==> src/rtl/bound_flasher_pkg.sv <==
// -----------------------------------------------------------------------------
// bound_flasher_pkg
// Shared types and helpers for the bound-flasher controller.
//   bf_state_t : 3-bit state encoding, also driven out on state_o
//   BF_MAX_LED : widest lamp bar the thermometer helper can decode
//   therm()    : level -> thermometer code (bit i set when i < lvl)
// -----------------------------------------------------------------------------
package bound_flasher_pkg;

    typedef enum logic [2:0] {
        IDLE    = 3'd0,
        UP_TOP  = 3'd1,
        DN_LOW  = 3'd2,
        UP_MID  = 3'd3,
        DN_ZERO = 3'd4,
        UP_LOW  = 3'd5,
        DN_END  = 3'd6
    } bf_state_t;

    localparam int unsigned BF_MAX_LED = 32'd256;

    // Thermometer decode; callers truncate to their own lamp count.
    function automatic logic [BF_MAX_LED-1:0] therm(input logic [31:0] lvl);
        logic [BF_MAX_LED-1:0] t;
        t = {BF_MAX_LED{1'b0}};
        for (int unsigned i = 0; i < BF_MAX_LED; i++) begin
            t[i[7:0]] = (i < lvl);
        end
        return t;
    endfunction

endpackage

==> src/rtl/bf_next_state_logic.sv <==
// -----------------------------------------------------------------------------
// bf_next_state_logic
// Purely combinational step logic of the bound flasher.
//   state, lvl   : current registered state and lamp level
//   tick         : step strobe (already qualified by any pause)
//   req_eff      : pending flick request or a flick edge this cycle
//   nxt_state    : state to load on the next clock
//   nxt_lvl      : level to load on the next clock (saturated to 0..N_LED)
//   consume_req  : clear the sticky flick request on this clock
//   done         : the current step returns the block to IDLE
// -----------------------------------------------------------------------------
module bf_next_state_logic
    import bound_flasher_pkg::*;
#(
    parameter  int N_LED = 16,
    parameter  int B_LOW = 5,
    parameter  int B_MID = 10,
    localparam int LW    = $clog2(N_LED + 1)
) (
    input  bf_state_t       state,
    input  logic [LW-1:0]   lvl,
    input  logic            tick,
    input  logic            req_eff,
    output bf_state_t       nxt_state,
    output logic [LW-1:0]   nxt_lvl,
    output logic            consume_req,
    output logic            done
);

    localparam logic [LW-1:0] ZERO_L = {LW{1'b0}};
    localparam logic [LW-1:0] ONE_L  = {{(LW-1){1'b0}}, 1'b1};
    localparam logic [LW-1:0] TOP_L  = LW'(N_LED);
    localparam logic [LW-1:0] LOW_L  = LW'(B_LOW);
    localparam logic [LW-1:0] MID_L  = LW'(B_MID);

    logic [LW-1:0] inc_s;
    logic [LW-1:0] dec_s;

    // Saturating one-step neighbours of the current level.
    always_comb begin
        inc_s = lvl;
        dec_s = lvl;
        if (lvl >= TOP_L) begin
            inc_s = TOP_L;
        end else begin
            inc_s = lvl + ONE_L;
        end
        if (lvl == ZERO_L) begin
            dec_s = ZERO_L;
        end else begin
            dec_s = lvl - ONE_L;
        end
    end

    // State walk; every decision is taken against the level being entered.
    always_comb begin
        nxt_state   = state;
        nxt_lvl     = lvl;
        consume_req = 1'b0;
        done        = 1'b0;
        case (state)
            IDLE: begin
                nxt_lvl = ZERO_L;
                if (tick && req_eff) begin
                    nxt_state   = UP_TOP;
                    nxt_lvl     = ONE_L;
                    consume_req = 1'b1;
                end else begin
                    nxt_state = IDLE;
                end
            end
            UP_TOP: begin
                if (tick) begin
                    nxt_lvl = inc_s;
                    if (inc_s == TOP_L) begin
                        nxt_state = DN_LOW;
                    end else begin
                        nxt_state = UP_TOP;
                    end
                end else begin
                    nxt_lvl = lvl;
                end
            end
            DN_LOW: begin
                if (tick) begin
                    nxt_lvl = dec_s;
                    if (dec_s == LOW_L) begin
                        if (req_eff) begin
                            nxt_state   = UP_TOP;
                            consume_req = 1'b1;
                        end else begin
                            nxt_state = UP_MID;
                        end
                    end else begin
                        nxt_state = DN_LOW;
                    end
                end else begin
                    nxt_lvl = lvl;
                end
            end
            UP_MID: begin
                if (tick) begin
                    nxt_lvl = inc_s;
                    if (inc_s == MID_L) begin
                        nxt_state = DN_ZERO;
                    end else begin
                        nxt_state = UP_MID;
                    end
                end else begin
                    nxt_lvl = lvl;
                end
            end
            DN_ZERO: begin
                if (tick) begin
                    nxt_lvl = dec_s;
                    if (((dec_s == LOW_L) || (dec_s == ZERO_L)) && req_eff) begin
                        nxt_state   = UP_MID;
                        consume_req = 1'b1;
                    end else if (dec_s == ZERO_L) begin
                        // A request can't survive into the final low bounce.
                        nxt_state   = UP_LOW;
                        consume_req = 1'b1;
                    end else begin
                        nxt_state = DN_ZERO;
                    end
                end else begin
                    nxt_lvl = lvl;
                end
            end
            UP_LOW: begin
                if (tick) begin
                    nxt_lvl = inc_s;
                    if (inc_s == LOW_L) begin
                        nxt_state = DN_END;
                    end else begin
                        nxt_state = UP_LOW;
                    end
                end else begin
                    nxt_lvl = lvl;
                end
            end
            DN_END: begin
                if (tick) begin
                    nxt_lvl = dec_s;
                    if (dec_s == ZERO_L) begin
                        nxt_state = IDLE;
                        done      = 1'b1;
                    end else begin
                        nxt_state = DN_END;
                    end
                end else begin
                    nxt_lvl = lvl;
                end
            end
            default: begin
                // Corrupted encoding: recover immediately, tick or not.
                nxt_state = IDLE;
                nxt_lvl   = ZERO_L;
            end
        endcase
    end

endmodule

==> src/rtl/bound_flasher_ctrl.sv <==
// -----------------------------------------------------------------------------
// bound_flasher_ctrl
// Bound-flasher controller: state register, lamp level, flick edge capture and
// thermometer LED decode in one clocked block. Sits between the flick
// debouncer and the LED pads.
//   clk      : clock, rising edge
//   rst_n    : asynchronous active-low reset
//   tick_i   : step strobe; state and level only move on tick cycles
//   flk_i    : flick level, already synchronised to clk
//   pause_i  : (BOUND_FLASHER_PAUSE_EN only) freezes stepping, flicks still latch
//   leds_o   : thermometer lamp bar, bit i lit when i < level
//   lvl_o    : current lamp level, 0..N_LED
//   state_o  : current state (bf_state_t encoding)
//   busy_o   : high whenever the block is not IDLE
//   done_o   : one-cycle pulse after the step that returns to IDLE
// Optional feature macro: BOUND_FLASHER_PAUSE_EN (adds pause_i).
// -----------------------------------------------------------------------------
module bound_flasher_ctrl
    import bound_flasher_pkg::*;
#(
    parameter  int N_LED = 16,
    parameter  int B_LOW = 5,
    parameter  int B_MID = 10,
    localparam int LW    = $clog2(N_LED + 1)
) (
    input  logic             clk,
    input  logic             rst_n,
    input  logic             tick_i,
    input  logic             flk_i,
`ifdef BOUND_FLASHER_PAUSE_EN
    input  logic             pause_i,
`endif
    output logic [N_LED-1:0] leds_o,
    output logic [LW-1:0]    lvl_o,
    output logic [2:0]       state_o,
    output logic             busy_o,
    output logic             done_o
);

    if (!((B_LOW > 0) && (B_LOW < B_MID) && (B_MID < N_LED) && (N_LED <= BF_MAX_LED)))
    begin : g_bound_order_err
        $error("bound_flasher_ctrl: need 0 < B_LOW < B_MID < N_LED <= 256");
    end

    bf_state_t         state_r;
    bf_state_t         nxt_state_s;
    logic [LW-1:0]     lvl_r;
    logic [LW-1:0]     nxt_lvl_s;
    logic              flk_q_r;
    logic              flk_req_r;
    logic              edge_s;
    logic              req_eff_s;
    logic              capture_s;
    logic              consume_s;
    logic              done_s;
    logic              tick_eff_s;
    logic [N_LED-1:0]  leds_r;
    logic              done_r;
    logic              busy_r;

`ifdef BOUND_FLASHER_PAUSE_EN
    assign tick_eff_s = tick_i & ~pause_i;
`else
    assign tick_eff_s = tick_i;
`endif

    assign edge_s    = flk_i & ~flk_q_r;
    // An edge arriving on the deciding tick counts as a request.
    assign req_eff_s = flk_req_r | edge_s;

    // Flick edges only latch in the states that can act on them later.
    always_comb begin
        capture_s = 1'b0;
        case (state_r)
            IDLE, DN_LOW, DN_ZERO: capture_s = edge_s;
            default:               capture_s = 1'b0;
        endcase
    end

    bf_next_state_logic #(
        .N_LED (N_LED),
        .B_LOW (B_LOW),
        .B_MID (B_MID)
    ) u_nsl (
        .state       (state_r),
        .lvl         (lvl_r),
        .tick        (tick_eff_s),
        .req_eff     (req_eff_s),
        .nxt_state   (nxt_state_s),
        .nxt_lvl     (nxt_lvl_s),
        .consume_req (consume_s),
        .done        (done_s)
    );

    // State, level, flick tracking and registered output images.
    always_ff @(posedge clk or negedge rst_n) begin
        if (!rst_n) begin
            state_r   <= IDLE;
            lvl_r     <= {LW{1'b0}};
            flk_q_r   <= 1'b0;
            flk_req_r <= 1'b0;
            leds_r    <= {N_LED{1'b0}};
            done_r    <= 1'b0;
            busy_r    <= 1'b0;
        end else begin
            state_r <= nxt_state_s;
            lvl_r   <= nxt_lvl_s;
            flk_q_r <= flk_i;
            // Consumption wins over a same-cycle capture.
            if (consume_s) begin
                flk_req_r <= 1'b0;
            end else if (capture_s) begin
                flk_req_r <= 1'b1;
            end else begin
                flk_req_r <= flk_req_r;
            end
            // Decoded from the level being loaded so leds_o always matches lvl_o.
            leds_r <= N_LED'(therm(32'(nxt_lvl_s)));
            done_r <= done_s;
            busy_r <= (nxt_state_s != IDLE);
        end
    end

    assign leds_o  = leds_r;
    assign lvl_o   = lvl_r;
    assign state_o = state_r;
    assign busy_o  = busy_r;
    assign done_o  = done_r;

endmodule

==> config.mk <==
export PLATFORM = asap7
export DESIGN_NAME = bound_flasher_ctrl
export DESIGN_NICKNAME = d
export VERILOG_FILES = /design/src/rtl/bound_flasher_pkg.sv /design/src/rtl/bf_next_state_logic.sv /design/src/rtl/bound_flasher_ctrl.sv
export SDC_FILE = /design/constraint.sdc
export NUM_CORES = 1
export LEC_CHECK = 0
export ABC_AREA = 0
export BUFFER_PORTS_ARGS = -buffer_cell BUFx2_ASAP7_75t_R
export CORE_ASPECT_RATIO = 0.75
export CORE_UTILIZATION = 50
export CORNER = BC
export CTS_CLUSTER_SIZE = 20
export DETAILED_ROUTE_END_ITERATION = 12
export PLACE_DENSITY = 0.73
export SYNTH_ARGS = -nofsm -noshare
export SYNTH_HDL_FRONTEND = slang
export SYNTH_SLANG_ARGS = --single-unit
==> constraint.sdc <==
# times in ps, capacitances in fF
create_clock -name clk -period 275 [get_ports clk]
set_input_delay 27.5 -clock clk [delete_from_list [all_inputs] [get_ports clk]]
set_output_delay 27.5 -clock clk [all_outputs]
set_load 2 [all_outputs]
# Word-level counts from Yosys, hierarchy flattened
# Index checks and enable logic that the tools add are counted.
# classes
order_cmp,17
n_mux,35
n_addsub,2
reduce_logical,11
bitwise_logic,3
eq_ne,10
# op_table
operator,n
$lt A4 B5 Y1 const A,8
$mux W3,9
$pmux W3 S7,1
$lt A3 B5 Y1 const A,4
$mux W5,4
$mux W1,15
$pmux W5 S3,1
$eq A5 B3 Y1 const B,2
$logic_not A5 Y1,2
$lt A1 B5 Y1 const A,2
$lt A2 B5 Y1 const A,2
$eq A3 B3 Y1 const B,3
$reduce_or A3 Y1,3
$mux W2,4
$eq A3 B2 Y1 const B,2
$add A5 B1 Y5 const B,1
$eq A5 B4 Y1 const B,1
$eq A5 B5 Y1 const B,1
$ge A5 B5 Y1 const B,1
$sub A5 B1 Y5 const B,1
$eq A3 B1 Y1 const B,1
$logic_not A3 Y1,1
$pmux W1 S3,1
$reduce_bool A3 Y1,1
6 further kinds,7
# word_totals
input_bits,4
reg_bits,28
word_cells,85

# Longest topological paths before layout
# Gate-level depths: netlist (run 1).
# depth
ltp_word,9
ltp_mapped,9

# By module
# Synthesis (run 1) repeated with hierarchy kept, for this count alone.
# unflattened
hier_cells,173
hier_area_um2,23.372
# modules_own_cells
module,n_inst,area_per_inst_um2,seq_area_each_um2,cells_per_inst
bound_flasher_ctrl,1,13.793,10.235,80
bf_next_state_logic,1,9.579,0.000,93

# Worst setup path before layout (run 1)
# Ideal clock, no wire load.
# synth_timing
path_kind,flip-flop to flip-flop
start,register lvl_r[0] (netlist: lvl_o[0])
end,register leds_r[9] (netlist: leds_o[9])
stages_incl_launch_ff,8
slack_ps,66.8
arrival_ps,193.5
path_cell_list,DFFASRHQNx1 -> BUFx3 -> OR4x1 -> OA21x2 -> OA21x2 -> OAI21x1 -> BUFx3 -> OA21x2
# synth_via
elab_chain_len,5
# synth_rtl
item,line_no,text
"start, declared",bound_flasher_ctrl.sv:47,logic [LW-1:0] lvl_r;
"start signal, assigned",bound_flasher_ctrl.sv:99,lvl_r <= {LW{1'b0}};
"start signal, assigned",bound_flasher_ctrl.sv:107,lvl_r <= nxt_lvl_s;
$add A5 B1 Y5 (tied with other cells),bf_next_state_logic.sv:46,inc_s = lvl + ONE_L;
"$mux W5, on equally long branches","bf_next_state_logic.sv:43, bf_next_state_logic.sv:48",
"$mux W5, on equally long branches",-,
$pmux W5 S3 *,bf_next_state_logic.sv:61,case (state)
$lt A4 B5 Y1 *,bound_flasher_pkg.sv:27,t[i[7:0]] = (i < lvl);
"end signal, assigned",bound_flasher_ctrl.sv:102,leds_r <= {N_LED{1'b0}};
"end signal, assigned",bound_flasher_ctrl.sv:118,leds_r <= N_LED'(therm(32'(nxt_lvl_s)));
"end, declared",bound_flasher_ctrl.sv:57,logic [N_LED-1:0] leds_r;
# Every way passes the cells marked *; elsewhere a longest branch is shown, timed or not.
# A chain may end at the register's enable or synchronous reset.

# Worst setup path after layout (run 1)
# layout_timing
start,register lvl_r[1] (netlist: lvl_o[1])
end,register leds_r[2] (netlist: leds_o[2])
# layout_via
elab_chain_len,5
# layout_rtl
item,line_no
$add A5 B1 Y5 (tied with other cells),bf_next_state_logic.sv:46
"$mux W5, on equally long branches","bf_next_state_logic.sv:43, bf_next_state_logic.sv:48"
"$mux W5, on equally long branches",-
$pmux W5 S3 *,bf_next_state_logic.sv:61
$lt A2 B5 Y1 *,bound_flasher_pkg.sv:27
# Marks and branches as above.

==> results of run 1 <==
-- cells in the mapped netlist --
cell type     n
DFFASRHQNx1  27
INVx1        25
AO21x1       16
AND2x2       13
NAND2x1      10
AND3x1        8
OR2x2         8
OA21x2        7
OR3x1         7
OR4x1         7
BUFx2         6
BUFx3         5
NOR2x1        5
AOI21x1       4
INVx2         4
AND4x1        3
OA211x2       3
AND5x1        2
AO221x1       2
AO32x1        2
BUFx4f        2
OAI21x1       2
AO221x2       1
AOI211x1      1
AOI22x1       1
BUFx12f       1
BUFx6f        1
NAND3x1       1
OA22x2        1
OA33x2        1
OR5x1         1
TIEHIx1       1
XNOR2x2       1
-- worst paths after layout --
path                                             to  cells past startpoint  slack [ps]
worst min register to register     done_o$_DFF_PN0_                      1          54
max in group asynchronous       leds_o[1]$_DFF_PN0_                      2         247
worst max register to register  leds_o[2]$_DFF_PN0_                      6          34
worst max-delay path            leds_o[2]$_DFF_PN0_                      6          34
min in group clk                  flk_q_r$_DFF_PN0_                      3          11
worst min-delay path            leds_o[4]$_DFF_PN0_                      2           8
-- worst register-to-register path, delay by kind of cell, from the launching register on --
family          cells  stage delay [ps]
simple gates        3               73
compound gates      3               80
flops               1               75
-- kinds of logic (layout without fill, tap and decap cells) --
family          Yosys count  count (layout)  share of synthesized area [%]
simple gates             65              65                          25.25
compound gates           41              41                          18.80
buf+inv                  44              70                          11.98
xor+xnor                  1               1                         0.6757
flops                    27              27                          43.12
other cells               1              27                         0.1843
-- registers in the layout (all words and copies together), names as in the netlist --
name	flops
leds_o	16
lvl_o	4
state_o	3
busy_o	1
done_o	1
flk_q_r	1
flk_req_r	1
-- layout make-up --
type,count,share of cell area (%)
Clock buffer,3,0.7907
Clock inverter,1,0.3163
Inverter,29,4.797
Multi-Input combinational cell,107,38.38
Sequential cell,27,37.01
Tap cell,42,4.428
Tie cell,27,4.270
Timing Repair Buffer,37,10.02
-- per-stage QoR --
step | power, mW | hold WS (ps) | cell area, sq um | cells
after floorplan | 0.5798 | 10.60 | 24.87 | 205
after global placement | 0.6251 | 30.21 | 27.13 | 266
after detailed placement | 0.6310 | 30.19 | 27.13 | 266
after CTS | 0.6934 | 8.277 | 27.66 | 273
after global routing | 0.7183 | 7.349 | 27.66 | 273
final | 0.6928 | 8.012 | 27.66 | 273
-- layer usage --
layer | GRT usage (%) | part of all wire [%] | vias to the layer above
M5 | 1.607 | 3.3 | 0
M3 | 13.37 | 46 | 110
M1 | - | - | 673
M6 | 0 | 0 | 0
M2 | 17.04 | 38 | 901
M7 | 0 | 0 | -
M4 | 2.154 | 13 | 15
-- where the power goes --
group | total [mW] | internal (mW) | switching, mW
sequential | 0.225 | 0.182 | 0.0433
combinational | 0.404 | 0.197 | 0.207
clock | 0.0632 | 0.0176 | 0.0455
==> flow_summary.json, run 1 <==
{
  "leakagePower_nw": 14.15,
  "hold_viol": 0,
  "min_path_type": "primary input to asynchronous set/reset pin",
  "critPathLaunchType": "flop",
  "vias_per_cell": 6.223,
  "required_ps": 301,
  "post_synth.cell_area_avg_sq_um": 0.1326,
  "min_period_over_period_pct": 87.64,
  "worst_ep_arrival_time_ps": 267,
  "final_util_pct": 61.87,
  "syn_to_final_growth_pct": 16.52,
  "regArea_sq_um": 10.24,
  "cp_top_family": "compound AO/OA/AOI/OAI gates",
  "synth_top_area_cell": "DFFASRHQNx1",
  "cpMaxStageDelayCell": "DFFASRHQNx1",
  "first_global_vias": 1528,
  "rsz0062_at_grt": "no",
  "p_per_area_nw_per_um2": 25050,
  "post-cts-setup-buffers": 0,
  "tritoncts": "done",
  "drtPass1Iterations": 3,
  "grt_max_degree": 28,
  "cts_buffers": 3,
  "die_h_um": 7.966,
  "insertion_delay_ps": 38,
  "cts_resized": 0,
  "grt_pass1_wl_um": 717,
  "setup_viol": 0,
  "max-vdd-ir-drop_uv": 6642,
  "die_area_sq_um": 79.30,
  "root_buffer": "BUFx2",
  "wl_m2_um": 162,
  "worstReg2RegStart": "lvl_o[1]$_DFF_PN0_",
  "diodes": 0,
  "end_kind": "flop",
  "routed_wirelength_um": 426,
  "cts.path.max_buffers": 2,
  "drc": 0,
  "outcome": "finished, final reports clean",
  "synth_area_sq_um": 23.74,
  "hpwlAfterDp_um": 333.4,
  "setup_tns_ps": 0,
  "grt-ovfl-total": 0,
  "cpMostUsedCell": "OR2x2",
  "path_cells": "NAND3x1 > AOI211x1 > OA33x2 > OAI21x1 > OR2x2 > OR2x2",
  "skew_ps": 3.803,
  "ys_ff_latch": 27,
  "core_sq_um": 44.70,
  "syn_inst": 179,
  "wl_m3_um": 195,
  "wl_m4_um": 54,
  "clk_transition_reported_paths_ps": 34,
  "synth_warnings": 1,
  "final_common_cell": "BUFx2",
  "critPathBufInv": 0,
  "floorplan.initialDensity_pct": 53.10,
  "grt_use_total_pct": 7.000,
  "cts_hold_buffers": 3,
  "wire_per_inst_um": 1.560,
  "synth.distinct_cells": 33,
  "vias": 1699,
  "dieWidth_um": 9.955,
  "portBuffers": 29,
  "ys_seq_area_share_pct": 43.12,
  "final_layout_size_suffix_gt1_share_pct": 34.63,
  "final_nets": 236,
  "gp_congestion": 0.5311,
  "setup_ws_ps": 34.00,
  "final_cell_mix": "BUFx2, DFFASRHQNx1, TIEHIx1, INVx1, AO21x1",
  "critPathKind": "flop to flop",
  "num-fill-cells": 248,
  "antenna_left": 0,
  "multi_input_area_sq_um": 10.61,
  "pre_cts_ws_ps": 42.86,
  "cts.sinks": 27,
  "fmax_mhz": 4149,
  "cts_htree_levels": 1,
  "fin_crit_ps": 241.0,
  "crit_path_max_fanout": 12,
  "drt_iter0_markers": 56,
  "rows": 21,
  "maxCapViolCount": 0,
  "crit_start": "lvl_o[1]$_DFF_PN0_",
  "synth.top_cell.area_share_pct": 43.12,
  "tightest_slew_ps": 84.41,
  "slew_violations": 0,
  "crit_path_max_incr_delay_ps": 75,
  "maxSlewHeadroom_pct": 73.62,
  "ioPinCount": 30,
  "synth_area_leaders": "DFFASRHQNx1, AO21x1, AND2x2, INVx1, NAND2x1"
}
Power figures use the tool's default switching activity.
==> inputs of run 2 (changes only) <==
==> constraint.sdc (replaced) <==
# times in ps, capacitances in fF
create_clock -name clk -period 300 [get_ports clk]
set_input_delay 30 -clock clk [delete_from_list [all_inputs] [get_ports clk]]
set_output_delay 30 -clock clk [all_outputs]
set_load 2 [all_outputs]
==> run 2 against run 1 <==
  * Power shrank 9.4%
  * Global-route usage increased by 0.11 points
  * Register-to-register slack gained 10 ps
  * Clock skew rose by 1.1 ps
  * Routed wire length up 1.9%
  * First-iteration DRC count grew 32%
  * Sequential power shrank 3%
  * Non-clock buffer count fell by 3
  * Critical path depth is the same
==> flow_summary.json, run 2 (same netlist as run 1, synthesis figures left out) <==
{
  "final_common_cell": "BUFx2",
  "fmax_mhz": 3913,
  "num-fill-cells": 259,
  "grt-ovfl-total": 0,
  "diodes": 0,
  "gp_congestion": 0.5862,
  "multi_input_area_sq_um": 10.61,
  "cpMostUsedCell": "OR2x2",
  "insertion_delay_ps": 40,
  "wire_per_inst_um": 1.607,
  "slew_violations": 0,
  "grt_max_degree": 28,
  "vias": 1757,
  "min_path_type": "primary input to asynchronous set/reset pin",
  "path_cells": "NAND3x1 > AOI211x1 > OA33x2 > OAI21x1 > OR2x2 > OR2x2",
  "cpMaxStageDelayCell": "DFFASRHQNx1",
  "maxSlewHeadroom_pct": 70.37,
  "vias_per_cell": 6.507,
  "tritoncts": "done",
  "routed_wirelength_um": 434,
  "cts.sinks": 27,
  "skew_ps": 4.871,
  "rows": 21,
  "grt_use_total_pct": 7.114,
  "critPathLaunchType": "flop",
  "clk_transition_reported_paths_ps": 37,
  "maxCapViolCount": 0,
  "die_h_um": 7.966,
  "die_area_sq_um": 79.30,
  "max-vdd-ir-drop_uv": 6496,
  "cts_resized": 0,
  "drt_iter0_markers": 74,
  "crit_path_max_incr_delay_ps": 85,
  "leakagePower_nw": 13.84,
  "final_cell_mix": "BUFx2, DFFASRHQNx1, TIEHIx1, INVx1, AO21x1",
  "hold_viol": 0,
  "regArea_sq_um": 10.24,
  "cp_top_family": "flip-flops",
  "syn_to_final_growth_pct": 15.42,
  "outcome": "finished, final reports clean",
  "floorplan.initialDensity_pct": 53.10,
  "drtPass1Iterations": 2,
  "critPathKind": "flop to flop",
  "crit_path_max_fanout": 15,
  "dieWidth_um": 9.955,
  "first_global_vias": 1618,
  "root_buffer": "BUFx2",
  "rsz0062_at_grt": "no",
  "final_nets": 233,
  "tightest_slew_ps": 94.82,
  "core_sq_um": 44.70,
  "grt_pass1_wl_um": 734,
  "final_layout_size_suffix_gt1_share_pct": 33.77,
  "power.total_uw": 627.8,
  "required_ps": 327,
  "antenna_left": 0,
  "worst_ep_arrival_time_ps": 282,
  "p_per_area_nw_per_um2": 22920,
  "hpwlAfterDp_um": 330.4,
  "drc": 0,
  "ioPinCount": 30,
  "end_kind": "flop",
  "cts_htree_levels": 1,
  "cts.path.max_buffers": 2,
  "cts_buffers": 3,
  "setup_tns_ps": 0,
  "min_period_over_period_pct": 85.18,
  "setup_viol": 0,
  "critPathBufInv": 0,
  "largest_register_ffs": 16,
  "portBuffers": 29,
  "fin_crit_ps": 255.5
}
-- run 2: stage by stage --
step	hold slack [ps]	cells	worst slack, ps	utilization, %	area (sq um)
3_3_place_gp	32.68	263	60.33	60.11	26.87
4_1_cts	10.49	270	47.37	61.29	27.40
3_5_place_dp	32.87	263	53.49	60.11	26.87
2_1_floorplan	13.10	205	91.81	-	24.87
5_1_grt	9.533	270	39.47	61.29	27.40
6_report	10.15	270	44.47	61.29	27.40
-- run 2: where the power goes --
group / leakage, nW / switching, mW / total (mW) / internal, mW
Clock: 0.196 / 0.0442 / 0.0605 / 0.0163
Sequential: 2.90 / 0.0507 / 0.218 / 0.167
Combinational: 10.7 / 0.174 / 0.350 / 0.175
Total: 13.8 / 0.269 / 0.628 / 0.359
-- run 2: layer usage --
metal	global-route usage [%]	wire length (um)	vias to the layer above
M7	0	0	-
M6	0	0	0
M5	1.206	12	0
M4	2.974	61	15
M3	13.62	200	133
M2	16.92	159	942
M1	-	-	667
-- run 2: area by class of cell --
class                   instances  area share [%]
well taps                      42           4.470
multi-input cells             107           38.74
inverters                      29           4.843
tie cells                      27           4.311
clock buffers                   3          0.7983
flip-flops and latches         27           37.36
repair buffers                 34           9.154
clock inverters                 1          0.3193
-- run 2: repair_timing --
action | CTS | global route
hold endpoints to repair | 6 | 0
setup buffers | 0 | 0
hold buffers | 3 | 0
-- run 2: worst register-to-register path, delay by kind of cell (launching register included) --
family / cells / stage delay (ps)
AO/OA/AOI/OAI: 3 / 82
AND/OR/NAND/NOR: 3 / 77
flip-flops: 1 / 85
-- run 2: final timing paths --
check | to | start | cells after the start | slack, ps
worst max register to register | leds_o[0]$_DFF_PN0_ | lvl_o[1]$_DFF_PN0_ | 6 | 44
worst max-delay path | leds_o[0]$_DFF_PN0_ | lvl_o[1]$_DFF_PN0_ | 6 | 44
min in group clk | flk_q_r$_DFF_PN0_ | flk_i | 3 | 13
worst min-delay path | leds_o[7]$_DFF_PN0_ | rst_n | 2 | 10
worst min register to register | flk_req_r$_DFFE_PN0P_ | flk_req_r$_DFFE_PN0P_ | 2 | 53
max in group asynchronous | state_o[2]$_DFF_PN0_ | rst_n | 2 | 270
==> inputs of run 3 (changes only) <==
--- a/config.mk
+++ b/config.mk
@@ -8,11 +8,11 @@
 export ABC_AREA = 0
 export BUFFER_PORTS_ARGS = -buffer_cell BUFx2_ASAP7_75t_R
 export CORE_ASPECT_RATIO = 0.75
-export CORE_UTILIZATION = 50
+export CORE_MARGIN = 0.5
+export CORE_UTILIZATION = 40
 export CORNER = BC
 export CTS_CLUSTER_SIZE = 20
 export DETAILED_ROUTE_END_ITERATION = 12
-export PLACE_DENSITY = 0.73
 export SYNTH_ARGS = -nofsm -noshare
 export SYNTH_HDL_FRONTEND = slang
 export SYNTH_SLANG_ARGS = --single-unit
==> run 3 against run 2 <==
  * Design area is 0.64% higher
  * Register-to-register slack better by 9 ps
  * First-iteration DRC count is 68% lower
  * Clock-buffer cell count stayed put
  * Via count is 3.4% lower
  * Routed wire length is 6.5% lower
  * Critical endpoint is now leds_o[2]$_DFF_PN0_
==> flow_summary.json, run 3 (same netlist as run 1, synthesis figures left out) <==
{
  "hold_viol": 0,
  "final_cell_mix": "BUFx2, DFFASRHQNx1, TIEHIx1, INVx1, AO21x1",
  "rrSetupSlack_ps": 53,
  "cts_htree_levels": 1,
  "setup_ws_ps": 53.07,
  "final_layout_size_suffix_gt1_share_pct": 33.77,
  "core_sq_um": 57.04,
  "r2r_end": "leds_o[2]$_DFF_PN0_",
  "num-fill-cells": 337,
  "vias": 1698,
  "critPathLaunchType": "flop",
  "routed_wirelength_um": 406,
  "p_per_area_nw_per_um2": 22670,
  "clk_transition_reported_paths_ps": 36,
  "critPathKind": "flop to flop",
  "required_ps": 330,
  "dieWidth_um": 9.894,
  "grt_use_m2_pct": 17.64,
  "rows": 24,
  "cpMostUsedCell": "OR2x2",
  "hpwlAfterDp_um": 306.9,
  "fmax_mhz": 4050,
  "diodes": 0,
  "die_area_sq_um": 75.90,
  "tightest_slew_ps": 84.86,
  "drt_iter0_markers": 24,
  "antenna_left": 0,
  "leakagePower_nw": 13.78,
  "floorplan.initialDensity_pct": 41.62,
  "gp_congestion": 0.5081,
  "slew_violations": 0,
  "power.total_uw": 625.0,
  "cts.sinks": 27,
  "cts.path.max_buffers": 2,
  "maxSlewHeadroom_pct": 73.48,
  "final_common_cell": "BUFx2",
  "cp_top_family": "flip-flops",
  "critPathBufInv": 0,
  "worst_r2r_path_depth": 6,
  "die_h_um": 7.671,
  "grt_use_total_pct": 6.848,
  "min_period_over_period_pct": 82.31,
  "worstReg2RegStart": "lvl_o[0]$_DFF_PN0_",
  "outcome": "finished, final reports clean",
  "wire_per_inst_um": 1.471,
  "path_cells": "NAND3x1 > AOI211x1 > OA33x2 > OAI21x1 > OR2x2 > OR2x2",
  "crit_path_max_fanout": 14,
  "cts_resized": 0,
  "fin_crit_ps": 246.9,
  "tritoncts": "done",
  "maxCapViolCount": 0,
  "insertion_delay_ps": 39,
  "setup_viol": 0,
  "pre_cts_ws_ps": 56.63,
  "grt_pass1_wl_um": 670,
  "first_global_vias": 1484,
  "largest_register_ffs": 16,
  "m3_usage_pct": 11.59,
  "grt_max_degree": 28,
  "crit_path_max_incr_delay_ps": 81,
  "drtPass1Iterations": 2,
  "m4_usage_pct": 2.839,
  "final_util_pct": 48.34,
  "final_nets": 233,
  "whs_ps": 9.549,
  "drc": 0,
  "rsz0062_at_grt": "no",
  "ioPinCount": 30,
  "syn_to_final_growth_pct": 16.16,
  "max-vdd-ir-drop_uv": 5166,
  "setup_tns_ps": 0,
  "end_kind": "flop",
  "vias_per_cell": 6.152,
  "cpMaxStageDelayCell": "DFFASRHQNx1",
  "root_buffer": "BUFx2",
  "worst_ep_arrival_time_ps": 277,
  "cts_buffers": 3,
  "portBuffers": 29,
  "gr-max-usage-layer": "M2",
  "min_path_type": "primary input to asynchronous set/reset pin",
  "skew_ps": 4.845,
  "grt-ovfl-total": 0
}
-- run 3: cell counts in the layout (fill, tap and decap cells not counted) --
No cell type changed its count.
-- run 3: what timing repair did --
action / CTS / global route
endpoints found under the hold margin: 11 / 0
hold buffers: 3 / 0
setup buffers: 0 / 0
-- run 3: area by class of cell --
cell class              instances  area [sq um]  share of cell area, %
well taps                      48         1.400                  5.077
multi-input cells             107         10.61                  38.50
inverters                      29         1.327                  4.812
repair buffers                 34         2.508                  9.096
flip-flops and latches         27         10.24                  37.12
tie cells                      27         1.181                  4.283
clock inverters                 1       0.08748                 0.3173
clock buffers                   3        0.2187                 0.7932
-- run 3: power breakdown --
| part | internal [mW] | switching [mW] |
|---|---|---|
| clock network | 0.0163 | 0.0439 |
| registers | 0.167 | 0.0487 |
| logic | 0.175 | 0.174 |
| total | 0.359 | 0.266 |
-- run 3: per-stage QoR --
step,instance area [sq um],std cells
6_report,27.57,276
5_1_grt,27.57,276
4_1_cts,27.57,276
3_5_place_dp,27.05,269
3_3_place_gp,27.05,269
2_1_floorplan,24.87,205
-- run 3: worst max-delay path by stage --
stage                       startpoint                  end  slack, ps  depth (start not counted)
finish              lvl_o[0]$_DFF_PN0_  leds_o[2]$_DFF_PN0_         53                          6
CTS                 lvl_o[0]$_DFF_PN0_  leds_o[2]$_DFF_PN0_         54                          6
detailed placement  lvl_o[0]$_DFF_PN0_  leds_o[2]$_DFF_PN0_         57                          6
global placement    lvl_o[0]$_DFF_PN0_  leds_o[2]$_DFF_PN0_         60                          6
floorplan           lvl_o[0]$_DFF_PN0_  leds_o[9]$_DFF_PN0_         92                          7
global route        lvl_o[0]$_DFF_PN0_  leds_o[2]$_DFF_PN0_         46                          6
-- run 3: per-layer routing --
layer	up-vias	wire, um
M5	0	10
M7	-	0
M4	13	53
M1	667	-
M3	106	173
M2	912	168
M6	0	0
